`config.mk`:
```
export PLATFORM = asap7
export DESIGN_NAME = intr_controller_flat
export DESIGN_NICKNAME = d
export VERILOG_FILES = /design/src/rtl/intr_controller_pkg.sv /design/src/rtl/intr_controller_if.sv /design/src/rtl/intr_controller_prio_enc.sv /design/src/rtl/intr_controller.sv /design/src/flat_wrapper.sv
export SDC_FILE = /design/constraint.sdc
export NUM_CORES = 1
export LEC_CHECK = 0
export BUFFER_PORTS_ARGS = -buffer_cell BUFx2_ASAP7_75t_R
export CAP_MARGIN = 25
export CORE_MARGIN = 1.2
export CORE_UTILIZATION = 47
export CORNER = TC
export DETAILED_ROUTE_END_ITERATION = 16
export GPL_TIMING_DRIVEN = 0
export PLACE_DENSITY = 0.78
export SYNTH_ARGS = -nofsm -noshare
export SYNTH_HDL_FRONTEND = slang
export SYNTH_SLANG_ARGS = --single-unit
export TNS_END_PERCENT = 30
```
`constraint.sdc`:
```
# times in ps, capacitances in fF
create_clock -name Clk -period 270 [get_ports Clk]
set_input_delay 13.5 -clock Clk [delete_from_list [all_inputs] [get_ports Clk]]
set_output_delay 13.5 -clock Clk [all_outputs]
set_load 1 [all_outputs]
```
`src/rtl/intr_controller_pkg.sv`:
```
// Shared definitions for the interrupt controller: register word offsets, FSM encoding, cause width.
// Pure declarations; no latency or flow control.
package intr_controller_pkg;

  localparam int CAUSE_W = 5;

  localparam logic [1:0] OFF_PEND = 2'd0;
  localparam logic [1:0] OFF_MASK = 2'd1;
  localparam logic [1:0] OFF_ISR  = 2'd2;
  localparam logic [1:0] OFF_EOI  = 2'd3;

  typedef enum logic [1:0] {
    ST_IDLE = 2'd0,
    ST_REQ  = 2'd1,
    ST_SERV = 2'd2
  } intc_state_e;

  function automatic logic in_window(input logic [27:0] addr_hi, input logic [27:0] base_hi);
    return addr_hi == base_hi;
  endfunction

endpackage

```
`src/rtl/intr_controller_if.sv`:
```
// CPU data-bus view of the controller's 16-byte register window (aluout/data/wmem side).
// Reads are combinational; writes take effect on the next clock edge, never stalled.
interface intr_controller_if;

  logic [31:0] bus_addr;
  logic [31:0] bus_wdata;
  logic        bus_we;
  logic [31:0] bus_rdata;
  logic        bus_hit;

  modport master (
    output bus_addr, bus_wdata, bus_we,
    input  bus_rdata, bus_hit
  );

  modport slave (
    input  bus_addr, bus_wdata, bus_we,
    output bus_rdata, bus_hit
  );

endinterface

```
`src/rtl/intr_controller_prio_enc.sv`:
```
// Lowest-set-index priority encoder (bit 0 wins) plus any-set flag.
// Purely combinational, zero latency, no backpressure.
module intr_controller_prio_enc
  import intr_controller_pkg::*;
#(
  parameter int N = 8
) (
  input  logic [N-1:0]       vec_i,
  output logic [CAUSE_W-1:0] idx_o,
  output logic               any_o
);

  // Scanning downward lets the lowest set bit overwrite any higher one.
  always_comb begin
    idx_o = '0;
    for (int i = N - 1; i >= 0; i--) begin
      if (vec_i[i]) idx_o = CAUSE_W'(i);
    end
  end

  assign any_o = |vec_i;

endmodule

```
`src/rtl/intr_controller.sv`:
```
// Memory-mapped interrupt controller: edge-detected pending bits, mask, fixed priority, Intr/Inta claim, EOI.
// irq rise to Intr is two edges; register reads are combinational, writes land on the next edge.
module intr_controller
  import intr_controller_pkg::*;
#(
  parameter int          NSRC      = 8,
  parameter logic [31:0] BASE_ADDR = 32'h0000_FF00
) (
  input  logic                Clk,
  input  logic                Clrn,
  input  logic [NSRC-1:0]     irq_in,
  input  logic                Inta,
  intr_controller_if.slave    bus,
  output logic                Intr,
  output logic [CAUSE_W-1:0]  cause_id
);

  logic [NSRC-1:0]    pend_q, pend_d;
  logic [NSRC-1:0]    mask_q, mask_d;
  logic [NSRC-1:0]    irq_prev_q;
  intc_state_e        state_q;
  logic               intr_q;
  logic [CAUSE_W-1:0] cause_q;

  logic [NSRC-1:0]    rise, active, win_1h, clr;
  logic [CAUSE_W-1:0] win_idx;
  logic               win_any;
  logic               hit, wr_pend, wr_mask, wr_eoi, claim, in_service;
  logic               unused_bits;

  assign hit        = in_window(bus.bus_addr[31:4], BASE_ADDR[31:4]);
  assign wr_pend    = hit && bus.bus_we && (bus.bus_addr[3:2] == OFF_PEND);
  assign wr_mask    = hit && bus.bus_we && (bus.bus_addr[3:2] == OFF_MASK);
  assign wr_eoi     = hit && bus.bus_we && (bus.bus_addr[3:2] == OFF_EOI);
  assign in_service = (state_q == ST_SERV);
  assign unused_bits = ^{bus.bus_addr[1:0], bus.bus_wdata, BASE_ADDR[3:0]};

  assign rise   = irq_in & ~irq_prev_q;
  assign active = pend_q & mask_q;

  intr_controller_prio_enc #(.N(NSRC)) u_prio (
    .vec_i (active),
    .idx_o (win_idx),
    .any_o (win_any)
  );

  // Claim and W1C both use pre-update PEND/MASK; a new rise in the same cycle wins over either clear.
  assign claim  = (state_q == ST_REQ) && Inta;
  assign win_1h = win_any ? (NSRC'(1) << win_idx) : '0;
  assign clr    = (wr_pend ? bus.bus_wdata[NSRC-1:0] : '0) | (claim ? win_1h : '0);
  assign pend_d = rise | (pend_q & ~clr);
  assign mask_d = wr_mask ? bus.bus_wdata[NSRC-1:0] : mask_q;

  always_comb begin
    bus.bus_rdata = '0;
    if (hit) begin
      case (bus.bus_addr[3:2])
        OFF_PEND: bus.bus_rdata = 32'(pend_q);
        OFF_MASK: bus.bus_rdata = 32'(mask_q);
        OFF_ISR:  bus.bus_rdata = 32'({in_service, cause_q});
        default:  bus.bus_rdata = '0;
      endcase
    end
  end

  assign bus.bus_hit = hit;
  assign Intr        = intr_q;
  assign cause_id    = cause_q;

  always_ff @(posedge Clk) begin
    if (Clrn) begin
      pend_q     <= '0;
      mask_q     <= '0;
      irq_prev_q <= '0;
      state_q    <= ST_IDLE;
      intr_q     <= 1'b0;
      cause_q    <= '0;
    end else begin
      pend_q     <= pend_d;
      mask_q     <= mask_d;
      irq_prev_q <= irq_in;
      case (state_q)
        ST_IDLE: begin
          if (win_any) begin
            state_q <= ST_REQ;
            intr_q  <= 1'b1;
          end
        end
        ST_REQ: begin
          if (Inta) begin
            state_q <= ST_SERV;
            cause_q <= win_idx;
            intr_q  <= 1'b0;
          end else if (!win_any) begin
            state_q <= ST_IDLE;
            intr_q  <= 1'b0;
          end
        end
        ST_SERV: begin
          if (wr_eoi) state_q <= ST_IDLE;
        end
        default: begin
          state_q <= ST_IDLE;
          intr_q  <= 1'b0;
        end
      endcase
    end
  end

endmodule

```
`src/flat_wrapper.sv`:
```
// flat-port wrapper written by rule: the top's interface ports become plain ports
module intr_controller_flat import intr_controller_pkg::*;
#(
  parameter int          NSRC      = 8,
  parameter logic [31:0] BASE_ADDR = 32'h0000_FF00
)
  (Clk, Clrn, irq_in, Inta, Intr, cause_id, bus_bus_addr, bus_bus_wdata, bus_bus_we, bus_bus_rdata, bus_bus_hit);
  intr_controller_if bus_i ();
  input  logic Clk;
  input  logic Clrn;
  input  logic [NSRC-1:0] irq_in;
  input  logic Inta;
  output logic Intr;
  output logic [CAUSE_W-1:0] cause_id;
  input wire logic [$bits(bus_i.bus_addr)-1:0] bus_bus_addr;
  input wire logic [$bits(bus_i.bus_wdata)-1:0] bus_bus_wdata;
  input wire logic [$bits(bus_i.bus_we)-1:0] bus_bus_we;
  output wire logic [$bits(bus_i.bus_rdata)-1:0] bus_bus_rdata;
  output wire logic [$bits(bus_i.bus_hit)-1:0] bus_bus_hit;
  assign bus_i.bus_addr = bus_bus_addr;
  assign bus_i.bus_wdata = bus_bus_wdata;
  assign bus_i.bus_we = bus_bus_we;
  assign bus_bus_rdata = bus_i.bus_rdata;
  assign bus_bus_hit = bus_i.bus_hit;
  intr_controller #(.NSRC(NSRC), .BASE_ADDR(BASE_ADDR)) u_core (.Clk(Clk), .Clrn(Clrn), .irq_in(irq_in), .Inta(Inta), .bus(bus_i), .Intr(Intr), .cause_id(cause_id));
endmodule
```
---- After elaboration in Yosys (flattened, before gate mapping) ----
Index checks and enable logic that the tools add are counted.
word-level totals
  bits in registers ....................... 32
  output and inout port bits .............. 39
operators by class
  bitwise logic cells ..................... 8
  equality and inequality tests ........... 9
  shift operators ......................... 1
  muxes and demuxes ....................... 22
  reductions and logical operators ........ 11
operator list
  cell                                                    count
  2-to-1 mux 5 bit                                        7
  2-to-1 mux 32 bit                                       1
  equality test 28 x 12 -> 1 bit (second input constant)  1
  bitwise AND 8 bit                                       3
  2-to-1 mux 8 bit                                        3
  case mux 8 bit (3 select lines)                         1
  inverter 8 bit                                          2
  OR 8 bit                                                2
  2-to-1 mux 2 bit                                        4
  OR reduction 8 bit                                      1
  left shift 1 x 5 -> 8 bit (first input constant)        1
  equality test 2 bit (second input constant)             3
  case mux 2 bit (3 select lines)                         1
  AND reduction 3 bit                                     2
  logical AND 1 bit                                       5
  equality test 2 x 1 -> 1 bit (second input constant)    2
  logical NOT 2 bit                                       2
  inequality test 2 x 1 -> 1 bit (second input constant)  2
  2-to-1 mux 1 bit                                        3
  2-to-1 mux 3 bit                                        1
  inequality test 3 bit (second input constant)           1
  case mux 1 bit (3 select lines)                         1
  AND reduction 2 bit                                     1
  inverter 1 bit                                          1

---- Logic depth before layout (Yosys ltp) ----
Gate-level depths: netlist of the first run.
  word-level depth ........................ 16
  gate-level depth with buffers ........... 6
  mapped depth without buffers ............ 5

---- By module ----
From an unflattened synthesis of the first run, not the netlist that was laid out.
unflattened totals
  cell total of the unflattened synthesis .. 265
  area, all modules ....................... 29.991 um2
by module, submodules not included
  module                    times used  area each (um2)  cells each  sequential area each (um2)
  intr_controller           1           28.373           245         9.331
  intr_controller_prio_enc  1           1.618            20          0.000

---- Worst setup path after synthesis of the first run ----
No wires, ideal clock.
  path kind ............................... input -> register
  start ................................... input port bus_bus_addr[5]
  end ..................................... register u_core.mask_q[0]
  library setup time ...................... 20.2 ps
  slack ................................... 10.9 ps
  data required time ...................... 249.8 ps
  stages .................................. 6
  buffers on the path ..................... 1
  arrival ................................. 238.9 ps
  cell sequence ........................... OR4x1 -> OR5x1 -> OR5x1 -> BUFx2 -> NOR3x1 -> OA211x2
on the way
  cells in the longest elaborated chain, start to end .. 3
RTL lines
  what                            line                       text
  from (decl)                     flat_wrapper.sv:15         input wire logic [$bits(bus_i.bus_addr)-1:0] bus_bus_addr;
  equality test 28 x 12 -> 1 bit  intr_controller_pkg.sv:19  return addr_hi == base_hi;
  logical AND 1 bit (2 in a row)  intr_controller.sv:33      assign wr_mask = hit && bus.bus_we && (bus.bus_addr[3:2] == OFF_MASK);
  to (signal assigned)            intr_controller.sv:80      mask_q <= mask_d;
  to (decl)                       intr_controller.sv:19      logic [NSRC-1:0] mask_q, mask_d;
No other way between the ends.
A chain may end at the register's enable or synchronous reset.

---- Final worst setup path of the first run ----
  start ................................... input port bus_bus_addr[30]
  end ..................................... output port bus_bus_rdata[3]
on the way
  cells in the longest elaborated chain, start to end .. 2
RTL lines
  what                            line                       text
  equality test 28 x 12 -> 1 bit  intr_controller_pkg.sv:19
  2-to-1 mux 32 bit               intr_controller.sv:56      if (hit) begin
  to (decl)                       flat_wrapper.sv:18         output wire logic [$bits(bus_i.bus_rdata)-1:0] bus_bus_rdata;
No other way between the ends.

==> metrics, run 1 <==
DR DRC count 0; Via density 6.01; DR pass1 iterations 4; P&R area growth vs syn 35.5%; number of DRC markers in iteration 0 59; core area 58.0 um^2; Setup TNS 0 ps; VDD IR-drop max 0.00231 V; Mapped Cells around 250; fin crit share between 90% and 100%; ys async rst share 0%; M4 routed WL between 90 and 100 um; max-cap violations 0; worst slew pin tran between 60 and 70 ps; cell total after placement approximately 390; worst flop-to-flop path endpoint u_core.pend_q[5]; routed wl M3 about 320 um; starting density of the core 48.3%; outcome complete, no violations; Worst Skew roughly 5.4 ps; PwrDens between 8000 and 9000 nW/um^2; final core utilization 65.5%; crit path time final 268 ps; Hold Crit Class in -> reg; worst endpoint required time roughly 260 ps; Final #Nets 438; fin. max-slew vios 0; post-detail-place hpwl approximately 550 um; Hold WS a little under 3 ps; r2r startpoint u_core.mask_q[0]; vias around 2500; setup violators final 0; Achievable Freq around 3700 MHz; Startpoint Class input port; cells on worst reg2reg path 5; Synth Register Bits 30; Synth Cell Area around 28 um^2; CP arrival roughly 250 ps; sequential share of the synthesized area 31.2%; post-synth cell types 26; Chip Height ~10 um; min-delay src Inta; Worst-Skew Late Latency 52 ps; num ports between 100 and 150; GRT Residual Overflow 0; finished layout cell area around 38 um^2; vias in the first global route between 2000 and 2500; reg-to-reg slack, setup 14 ps; Clock Sink Count 30; first-pass GRT wire length about 1100 um; Synth Flop Type DFFHQNx1; CP endpoint kind primary output; CTS tree done; Cell Rows 28; Crit. Startpoint bus_bus_addr[30]; clock tree buffer depth 2; Mean Syn Cell Area between 0.1 and 0.15 um^2; synth warn 1; leakage 35.0 nW; Endpoint, Worst Hold u_core.state_q[0]; cts bufs inserted 5; die area about 100 um^2; wl on M2 between 200 and 250 um; CTS root buffer BUFx2; placed cell area 35.2 um^2; Avg WL per Cell around 1.7 um; Detailed Route WL between 600 and 700 um; Routed Antenna Nets 0; CP max FO 4; # H-tree levels 2; PortBufs a little over 60; Worst-path clk slew between 20 and 30 ps; Relative slew margins between 80% and 90%; Final Hold Violating Endpoints 0; Total Routing Usage GR 8.45%; Die W just over 10 um; ANT cells 0; GP Congestion 0.577; Reg area between 8 and 9 um^2; RSZ-0062 raised after global routing true; pin count of the biggest net entering global routing 11; hold path depth 4; fin cells ~420; Fillers between 300 and 400; Setup Crit Path Kind in -> out; layout cell share with drive strength beyond 1 between 50% and 60%; Multi-input gate area 14.7 um^2
[flip-flops by register name (all words and copies together), names as in the netlist]
| register | cells |
|---|---|
| u_core.Intr | 1 |
| u_core.cause_id | 3 |
| u_core.irq_prev_q | 8 |
| u_core.mask_q | 8 |
| u_core.pend_q | 8 |
| u_core.state_q | 2 |
[worst max path at each step]
stage / end / cells after the start
after floorplan: u_core.mask_q[0] / 6
after global placement: bus_bus_rdata[3] / 8
after detailed placement: bus_bus_rdata[3] / 8
after CTS: bus_bus_rdata[3] / 8
after global routing: bus_bus_rdata[3] / 8
final: bus_bus_rdata[3] / 8
[repair_timing]
item / 4_1_cts / 5_1_grt
endpoints found under the setup margin: 8 / 5
hold endpoints to repair: 16 / 0
pin swaps: 5 / 0
setup buffers: 2 / 0
gates resized for setup: 6 / 2
hold buffers: 18 / 0
[synthesized netlist by cell type, drive strengths merged, types with 2 or more instances]
| library cell | count | share of area [%] |
|---|---|---|
| AND2 | 18 | 5.6 |
| AND3 | 4 | 1.2 |
| AO21 | 4 | 1.2 |
| AO221 | 2 | 1.0 |
| AO32 | 6 | 2.5 |
| AOI211 | 4 | 2.5 |
| BUF | 37 | 9.7 |
| DFFHQN | 30 | 31 |
| INV | 41 | 6.4 |
| NAND2 | 12 | 3.7 |
| NOR2 | 10 | 3.1 |
| OA21 | 9 | 3.3 |
| OA211 | 19 | 7.9 |
| OAI21 | 3 | 1.2 |
| OAI22 | 5 | 2.6 |
| OR2 | 6 | 1.9 |
| OR3 | 8 | 2.5 |
| OR4 | 18 | 6.6 |
| OR5 | 7 | 2.9 |
[cells in the final DEF, fill, tap and decap left out, types with 4 or more instances in the layout]
cell type and count:
AND2x2 18, AND3x1 4, AO21x1 4, AO32x1 6, AOI211x1 4, BUFx2 115
BUFx3 7, DFFHQNx1 30, INVx1 40, NAND2x1 12, NOR2x1 10, OA211x2 19
OA21x2 9, OAI22x1 5, OR2x2 6, OR3x1 7, OR4x1 18, OR5x1 7
TIELOx1 26
[through the flow]
step	total power, mW	worst slack (ps)
6_report	0.319	2.46
5_1_grt	0.325	-5.00
4_1_cts	0.317	0.318
3_5_place_dp	0.192	-38.4
3_3_place_gp	0.192	-36.4
2_1_floorplan	0.176	10.9
[layer usage]
layer | up-vias | share of wire [%] | global-route usage [%]
M7 | - | 0 | 0
M6 | 0 | 0 | 0
M5 | 0 | 8.2 | 4.23
M4 | 57 | 14 | 4.40
M3 | 178 | 46 | 16.3
M2 | 1245 | 32 | 16.5
M1 | 1040 | - | -
[power breakdown]
group / internal [mW] / leakage, nW / total, mW / switching [mW]
clock network: 0.0776 / 1.50 / 0.127 / 0.0493
logic: 0.0294 / 26.8 / 0.0521 / 0.0227
registers: 0.135 / 6.71 / 0.140 / 0.00480
total: 0.242 / 35.0 / 0.319 / 0.0768
[logic make-up after synthesis]
kind of cell | synth area share [%]
AOI/OAI and AO/OA | 24.0
buffers and inverters | 16.1
other | 0.156
DFF | 31.2
and+or+nand+nor | 28.5
[area by class of cell]
type,instances,share of cell area (%)
repair buffers,81,15.8
plain buffers,37,7.33
tie cells,26,3.00
inverters,41,4.76
flip-flops and latches,30,23.0
well taps,56,4.30
multi-input cells,140,38.8
clock buffers,8,2.96
[worst max-delay path, cell delays in order]
cell and delay, ps:
BUFx3 14, OR4x1 37, OR5x1 37, OR5x1 46, BUFx6f 24, OR3x2 41
AOI211x1 19, BUFx3 21
Power figures use the tool's default switching activity.
==> inputs of run 2 (changes only) <==
Settings changed: CORE_ASPECT_RATIO set to 1.25, SLEW_MARGIN set to 20.
==> metrics, run 2 (synthesis results as in run 1) <==
worst slew pin tran between 60 and 70 ps; Worst-path clk slew between 20 and 30 ps; CP endpoint kind primary output; worst flop-to-flop path endpoint u_core.pend_q[6]; Cell Chain, Critical Path BUFx6f > OR4x1 > OR5x1 > OR5x1 > BUFx6f > OR3x2 > AOI211x1 > BUFx3; reg-to-reg slack, setup 14 ps; Die W approximately 9.3 um; CTS tree done; VDD IR-drop max 0.00289 V; internal power ~240 uW; # H-tree levels 2; Startpoint Class input port; Final Hold Violating Endpoints 0; commonest non-fill, non-tap cell in the layout BUFx2; Clock Sink Count 30; slowest stage delay, CP around 46 ps; post-detail-place hpwl approximately 560 um; Worst-Skew Late Latency approximately 53 ps; vias in the first global route roughly 2400; first-pass GRT wire length between 1000 and 1500 um; Total Routing Usage GR about 8.4%; vias 2511; number of DRC markers in iteration 0 95; CTS root buffer BUFx2; GRT Residual Overflow 0; Setup Crit Path Kind in -> out; Net Sw Frac 24.2%; layout cell share with drive strength beyond 1 50.1%; DR pass1 iterations 3; Final #Nets 438; min-delay src Clrn; Power Total 320 uW; ANT cells 0; CP arrival about 260 ps; r2r startpoint u_core.mask_q[1]; Via density between 5 and 6; cells on worst reg2reg path 5; buffers plus inverters on the worst setup path 3; fin. max-slew vios 0; worst endpoint required time roughly 260 ps; num ports ~120; placed cell area between 30 and 40 um^2; die area a little over 100 um^2; core area between 50 and 60 um^2; Fillers 358; hold path depth 3; part of the power in registers 43.7%; Worst Skew 5.65 ps; starting density of the core 48.8%; Hold WS ~4.6 ps; finished layout cell area 38.3 um^2; Relative slew margins between 80% and 90%; power share of the combinational group between 15 and 20%; clock tree buffer depth 2; P&R area growth vs syn 36.6%; Detailed Route WL 696 um; fin crit share roughly 100%; RSZ-0062 raised after global routing true; leakage roughly 35 nW; PwrDens roughly 8400 nW/um^2; Endpoint, Worst Hold u_core.cause_id[2]; cts bufs inserted 5; CP top delay family simple AND/OR/NAND/NOR gates; PortBufs a little over 60; net switching power a little under 80 uW; setup violators final 0; Crit-path slowest cell OR5x1; max-cap violations 0; GP Congestion ~0.52; Chip Height 11.0 um; crit path time final around 270 ps; Avg WL per Cell 1.64 um; DR DRC count 0; Largest regs u_core.irq_prev_q (8), u_core.mask_q (8), u_core.pend_q (8); Hold Crit Class in -> reg; Achievable Freq 3720 MHz; Routed Antenna Nets 0; pin count of the biggest net entering global routing 11; Clk network pwr share about two fifths; most frequent cells in the layout BUFx2, INVx1, DFFHQNx1; CP max FO 4; outcome complete, no violations; Cell Rows 31
run 2: changes by cell type in the layout (fill, tap and decap cells not counted):
cell / delta
BUFx3: -1
BUFx2: -1
BUFx6f: +2
run 2: metal layers:
layer  vias to the layer above  wire length [um]  GRT usage [%]
M1                        1040                 -              -
M2                        1250               236           15.9
M3                         183               329           16.9
M4                          38                90           4.36
M5                           0                41           3.81
M6                           0                 0              0
M7                           -                 0              0
run 2: worst max path at each step:
stage               cells after the start                to             start  slack (ps)
global route                            8  bus_bus_rdata[3]  bus_bus_addr[30]          -6
CTS                                     8  bus_bus_rdata[3]  bus_bus_addr[30]        0.02
floorplan                               6  u_core.mask_q[0]   bus_bus_addr[5]          11
global placement                        8  bus_bus_rdata[3]   bus_bus_addr[5]         -37
detailed placement                      8  bus_bus_rdata[3]   bus_bus_addr[5]         -38
finish                                  8  bus_bus_rdata[3]  bus_bus_addr[30]           1
run 2: what timing repair did:
| action | 4_1_cts | 5_1_grt |
|---|---|---|
| setup buffers | 2 | 0 |
| hold endpoints to repair | 16 | 0 |
| gates resized for setup | 7 | 6 |
| setup endpoints to repair | 8 | 5 |
| hold buffers | 18 | 0 |
| pin swaps | 5 | 2 |
run 2: through the flow:
| stage | setup WS, ps | utilization, % | std cells | setup TNS (ps) |
|---|---|---|---|---|
| floorplan | 10.9 | - | 274 | 0 |
| global placement | -36.9 | 61.6 | 397 | -405 |
| detailed placement | -38.1 | 61.6 | 397 | -420 |
| CTS | 0.0158 | 66.4 | 425 | 0 |
| global route | -6.33 | 66.7 | 425 | -16.2 |
| finish | 1.20 | 66.7 | 425 | 0 |
run 2: worst min-delay path, stage by stage:
cell,delay [ps]
BUFx2,13
BUFx2,29
NOR2x1,16
run 2: power groups by stage:
stage                     sequential, mW  clock, mW  combinational [mW]
after floorplan                    0.145          0              0.0307
after global placement             0.145          0              0.0468
after detailed placement           0.145          0              0.0471
after CTS                          0.140      0.127              0.0517
after global routing               0.140      0.132              0.0556
final                              0.140      0.127              0.0529
run 2: area by class of cell:
class | count | area, um^2 | area share [%]
sequential | 30 | 8.75 | 22.9
tap | 62 | 1.81 | 4.72
clock buffer | 8 | 1.12 | 2.93
buffer | 37 | 2.78 | 7.28
multi-input combinational | 140 | 14.7 | 38.5
inverter | 41 | 1.81 | 4.72
timing repair buffer | 81 | 6.12 | 16.0
tie | 26 | 1.14 | 2.97
==> inputs of run 3 (changes only) <==
Settings changed: PLACE_DENSITY 0.78 to 0.89.
==> metrics, run 3 (synthesis results as in run 1) <==
outcome complete, no violations; vias approximately 2600; CTS root buffer BUFx2; Final #Nets 440; Setup TNS 0 ps; worst endpoint required time 257 ps; net switching power 76.3 uW; final core utilization 66.5%; ANT cells 0; Setup Crit Path Kind in -> out; Largest regs u_core.irq_prev_q (8), u_core.mask_q (8), u_core.pend_q (8); Hold WS roughly 4.4 ps; worst slew pin tran slightly above 60 ps; Cell Rows 31; Detailed Route WL roughly 700 um; Achievable Freq 3770 MHz; Cell Chain, Critical Path BUFx2 > OR4x1 > OR5x1 > OR5x1 > OR3x2 > AOI211x1 > BUFx3; vias in the first global route 2503; Net Sw Frac a little under a quarter; Worst Skew about 4.8 ps; Worst-Skew Late Latency 52 ps; CP endpoint kind primary output; # H-tree levels 2; crit path time final around 270 ps; clock tree buffer depth 2; internal power between 200 and 250 uW; Routed Antenna Nets 0; CP arrival approximately 250 ps; core area approximately 57 um^2; Startpoint Class input port; Fillers ~320; CP top delay family simple AND/OR/NAND/NOR gates; fin crit share 98.3%; P&R area growth vs syn 36.2%; first-pass GRT wire length approximately 1100 um; Die W 9.31 um; Clk network pwr share 39.4%; cts bufs inserted 5; Final Hold Violating Endpoints 0; GP Congestion between 0.5 and 0.6; max-cap violations 0; Relative slew margins between 80% and 90%; DR DRC count 0; Clock Sink Count 30; part of the power in registers 44.0%; num ports approximately 120; post-detail-place hpwl between 500 and 600 um; worst slack, placed -35.4 ps; setup violators final 0; most frequent cells in the layout BUFx2, INVx1, DFFHQNx1; VDD IR-drop max about 0.003 V; PortBufs ~60; Via density 6.02; placed cell area ~35 um^2; finished layout cell area 38.2 um^2; Setup WS post-layout around 4.7 ps; Total Routing Usage GR 8.33%; RSZ-0062 raised after global routing true; Hold Crit Class in -> reg; CP max FO 4; Crit-path slowest cell OR5x1; buffers plus inverters on the worst setup path 2; power share of the combinational group 16.6%; commonest non-fill, non-tap cell in the layout BUFx2; number of DRC markers in iteration 0 65; cell mode on critical path OR5x1; Chip Height between 10 and 15 um; leakage 34.6 nW; die area a little over 100 um^2; starting density of the core between 40% and 50%; Worst-path clk slew between 20 and 30 ps; fin. max-slew vios 0; DR pass1 iterations 2; GRT Residual Overflow 0; pin count of the biggest net entering global routing 11; layout cell share with drive strength beyond 1 between 50% and 60%; PwrDens ~8400 nW/um^2; Avg WL per Cell ~1.6 um; CTS tree done; slowest stage delay, CP 57 ps
==> run 3: changes by cell type in the layout (fill, tap and decap cells not counted) <==
cell / before / now
BUFx2: 114 / 121
BUFx6f: 3 / 0
BUFx3: 6 / 4
INVx1: 40 / 41
INVx2: 1 / 0
==> run 3: worst paths after layout <==
| check | to | from | cells after the start | slack [ps] |
|---|---|---|---|---|
| max | bus_bus_rdata[3] | bus_bus_addr[30] | 7 | 5 |
| min reg2reg | u_core.pend_q[4] | u_core.irq_prev_q[4] | 1 | 53 |
| min | u_core.state_q[0] | Inta | 4 | 4 |
| max reg2reg | u_core.pend_q[5] | u_core.mask_q[1] | 5 | 17 |
==> run 3: power by group through the flow <==
| stage | Sequential (mW) | Clock (mW) | Combinational [mW] |
|---|---|---|---|
| 2_1_floorplan | 0.145 | 0 | 0.0307 |
| 3_3_place_gp | 0.145 | 0 | 0.0465 |
| 3_5_place_dp | 0.146 | 0 | 0.0471 |
| 4_1_cts | 0.140 | 0.126 | 0.0515 |
| 5_1_grt | 0.140 | 0.129 | 0.0559 |
| 6_report | 0.140 | 0.126 | 0.0529 |
==> run 3: repair_timing <==
item | 4_1_cts | 5_1_grt
setup endpoints to repair | 8 | 5
hold buffers | 18 | 3
setup buffers | 1 | 1
resized for setup | 4 | 0
pin swaps | 4 | 4
endpoints found under the hold margin | 16 | 3
==> run 3: cell type report <==
cell class	instances	area [um^2]	area share (%)
plain buffers	36	2.64	6.92
clock buffers	8	1.12	2.94
inverters	41	1.79	4.70
multi-input cells	140	14.7	38.6
flip-flops and latches	30	8.75	22.9
well taps	62	1.81	4.74
tie cells	26	1.14	2.98
repair buffers	84	6.17	16.2
==> run 3: metal layers <==
metal | global-route usage (%) | up-vias | wire (um)
M1 | - | 1044 | -
M2 | 15.4 | 1266 | 227
M3 | 17.3 | 218 | 331
M4 | 4.68 | 43 | 97
M5 | 3.12 | 0 | 39
M6 | 0 | 0 | 0
M7 | 0 | - | 0
==> run 3: stage by stage <==
step,total power [mW],instances
detailed placement,0.193,397
global route,0.326,427
floorplan,0.176,274
finish,0.319,427
CTS,0.317,424
global placement,0.192,397
==> run 3: worst reg2reg max path, delay by kind of cell (launching register included) <==
kind | cells | stage delay, ps
flip-flops | 1 | 73
AO/OA/AOI/OAI | 3 | 91
AND/OR/NAND/NOR | 2 | 91
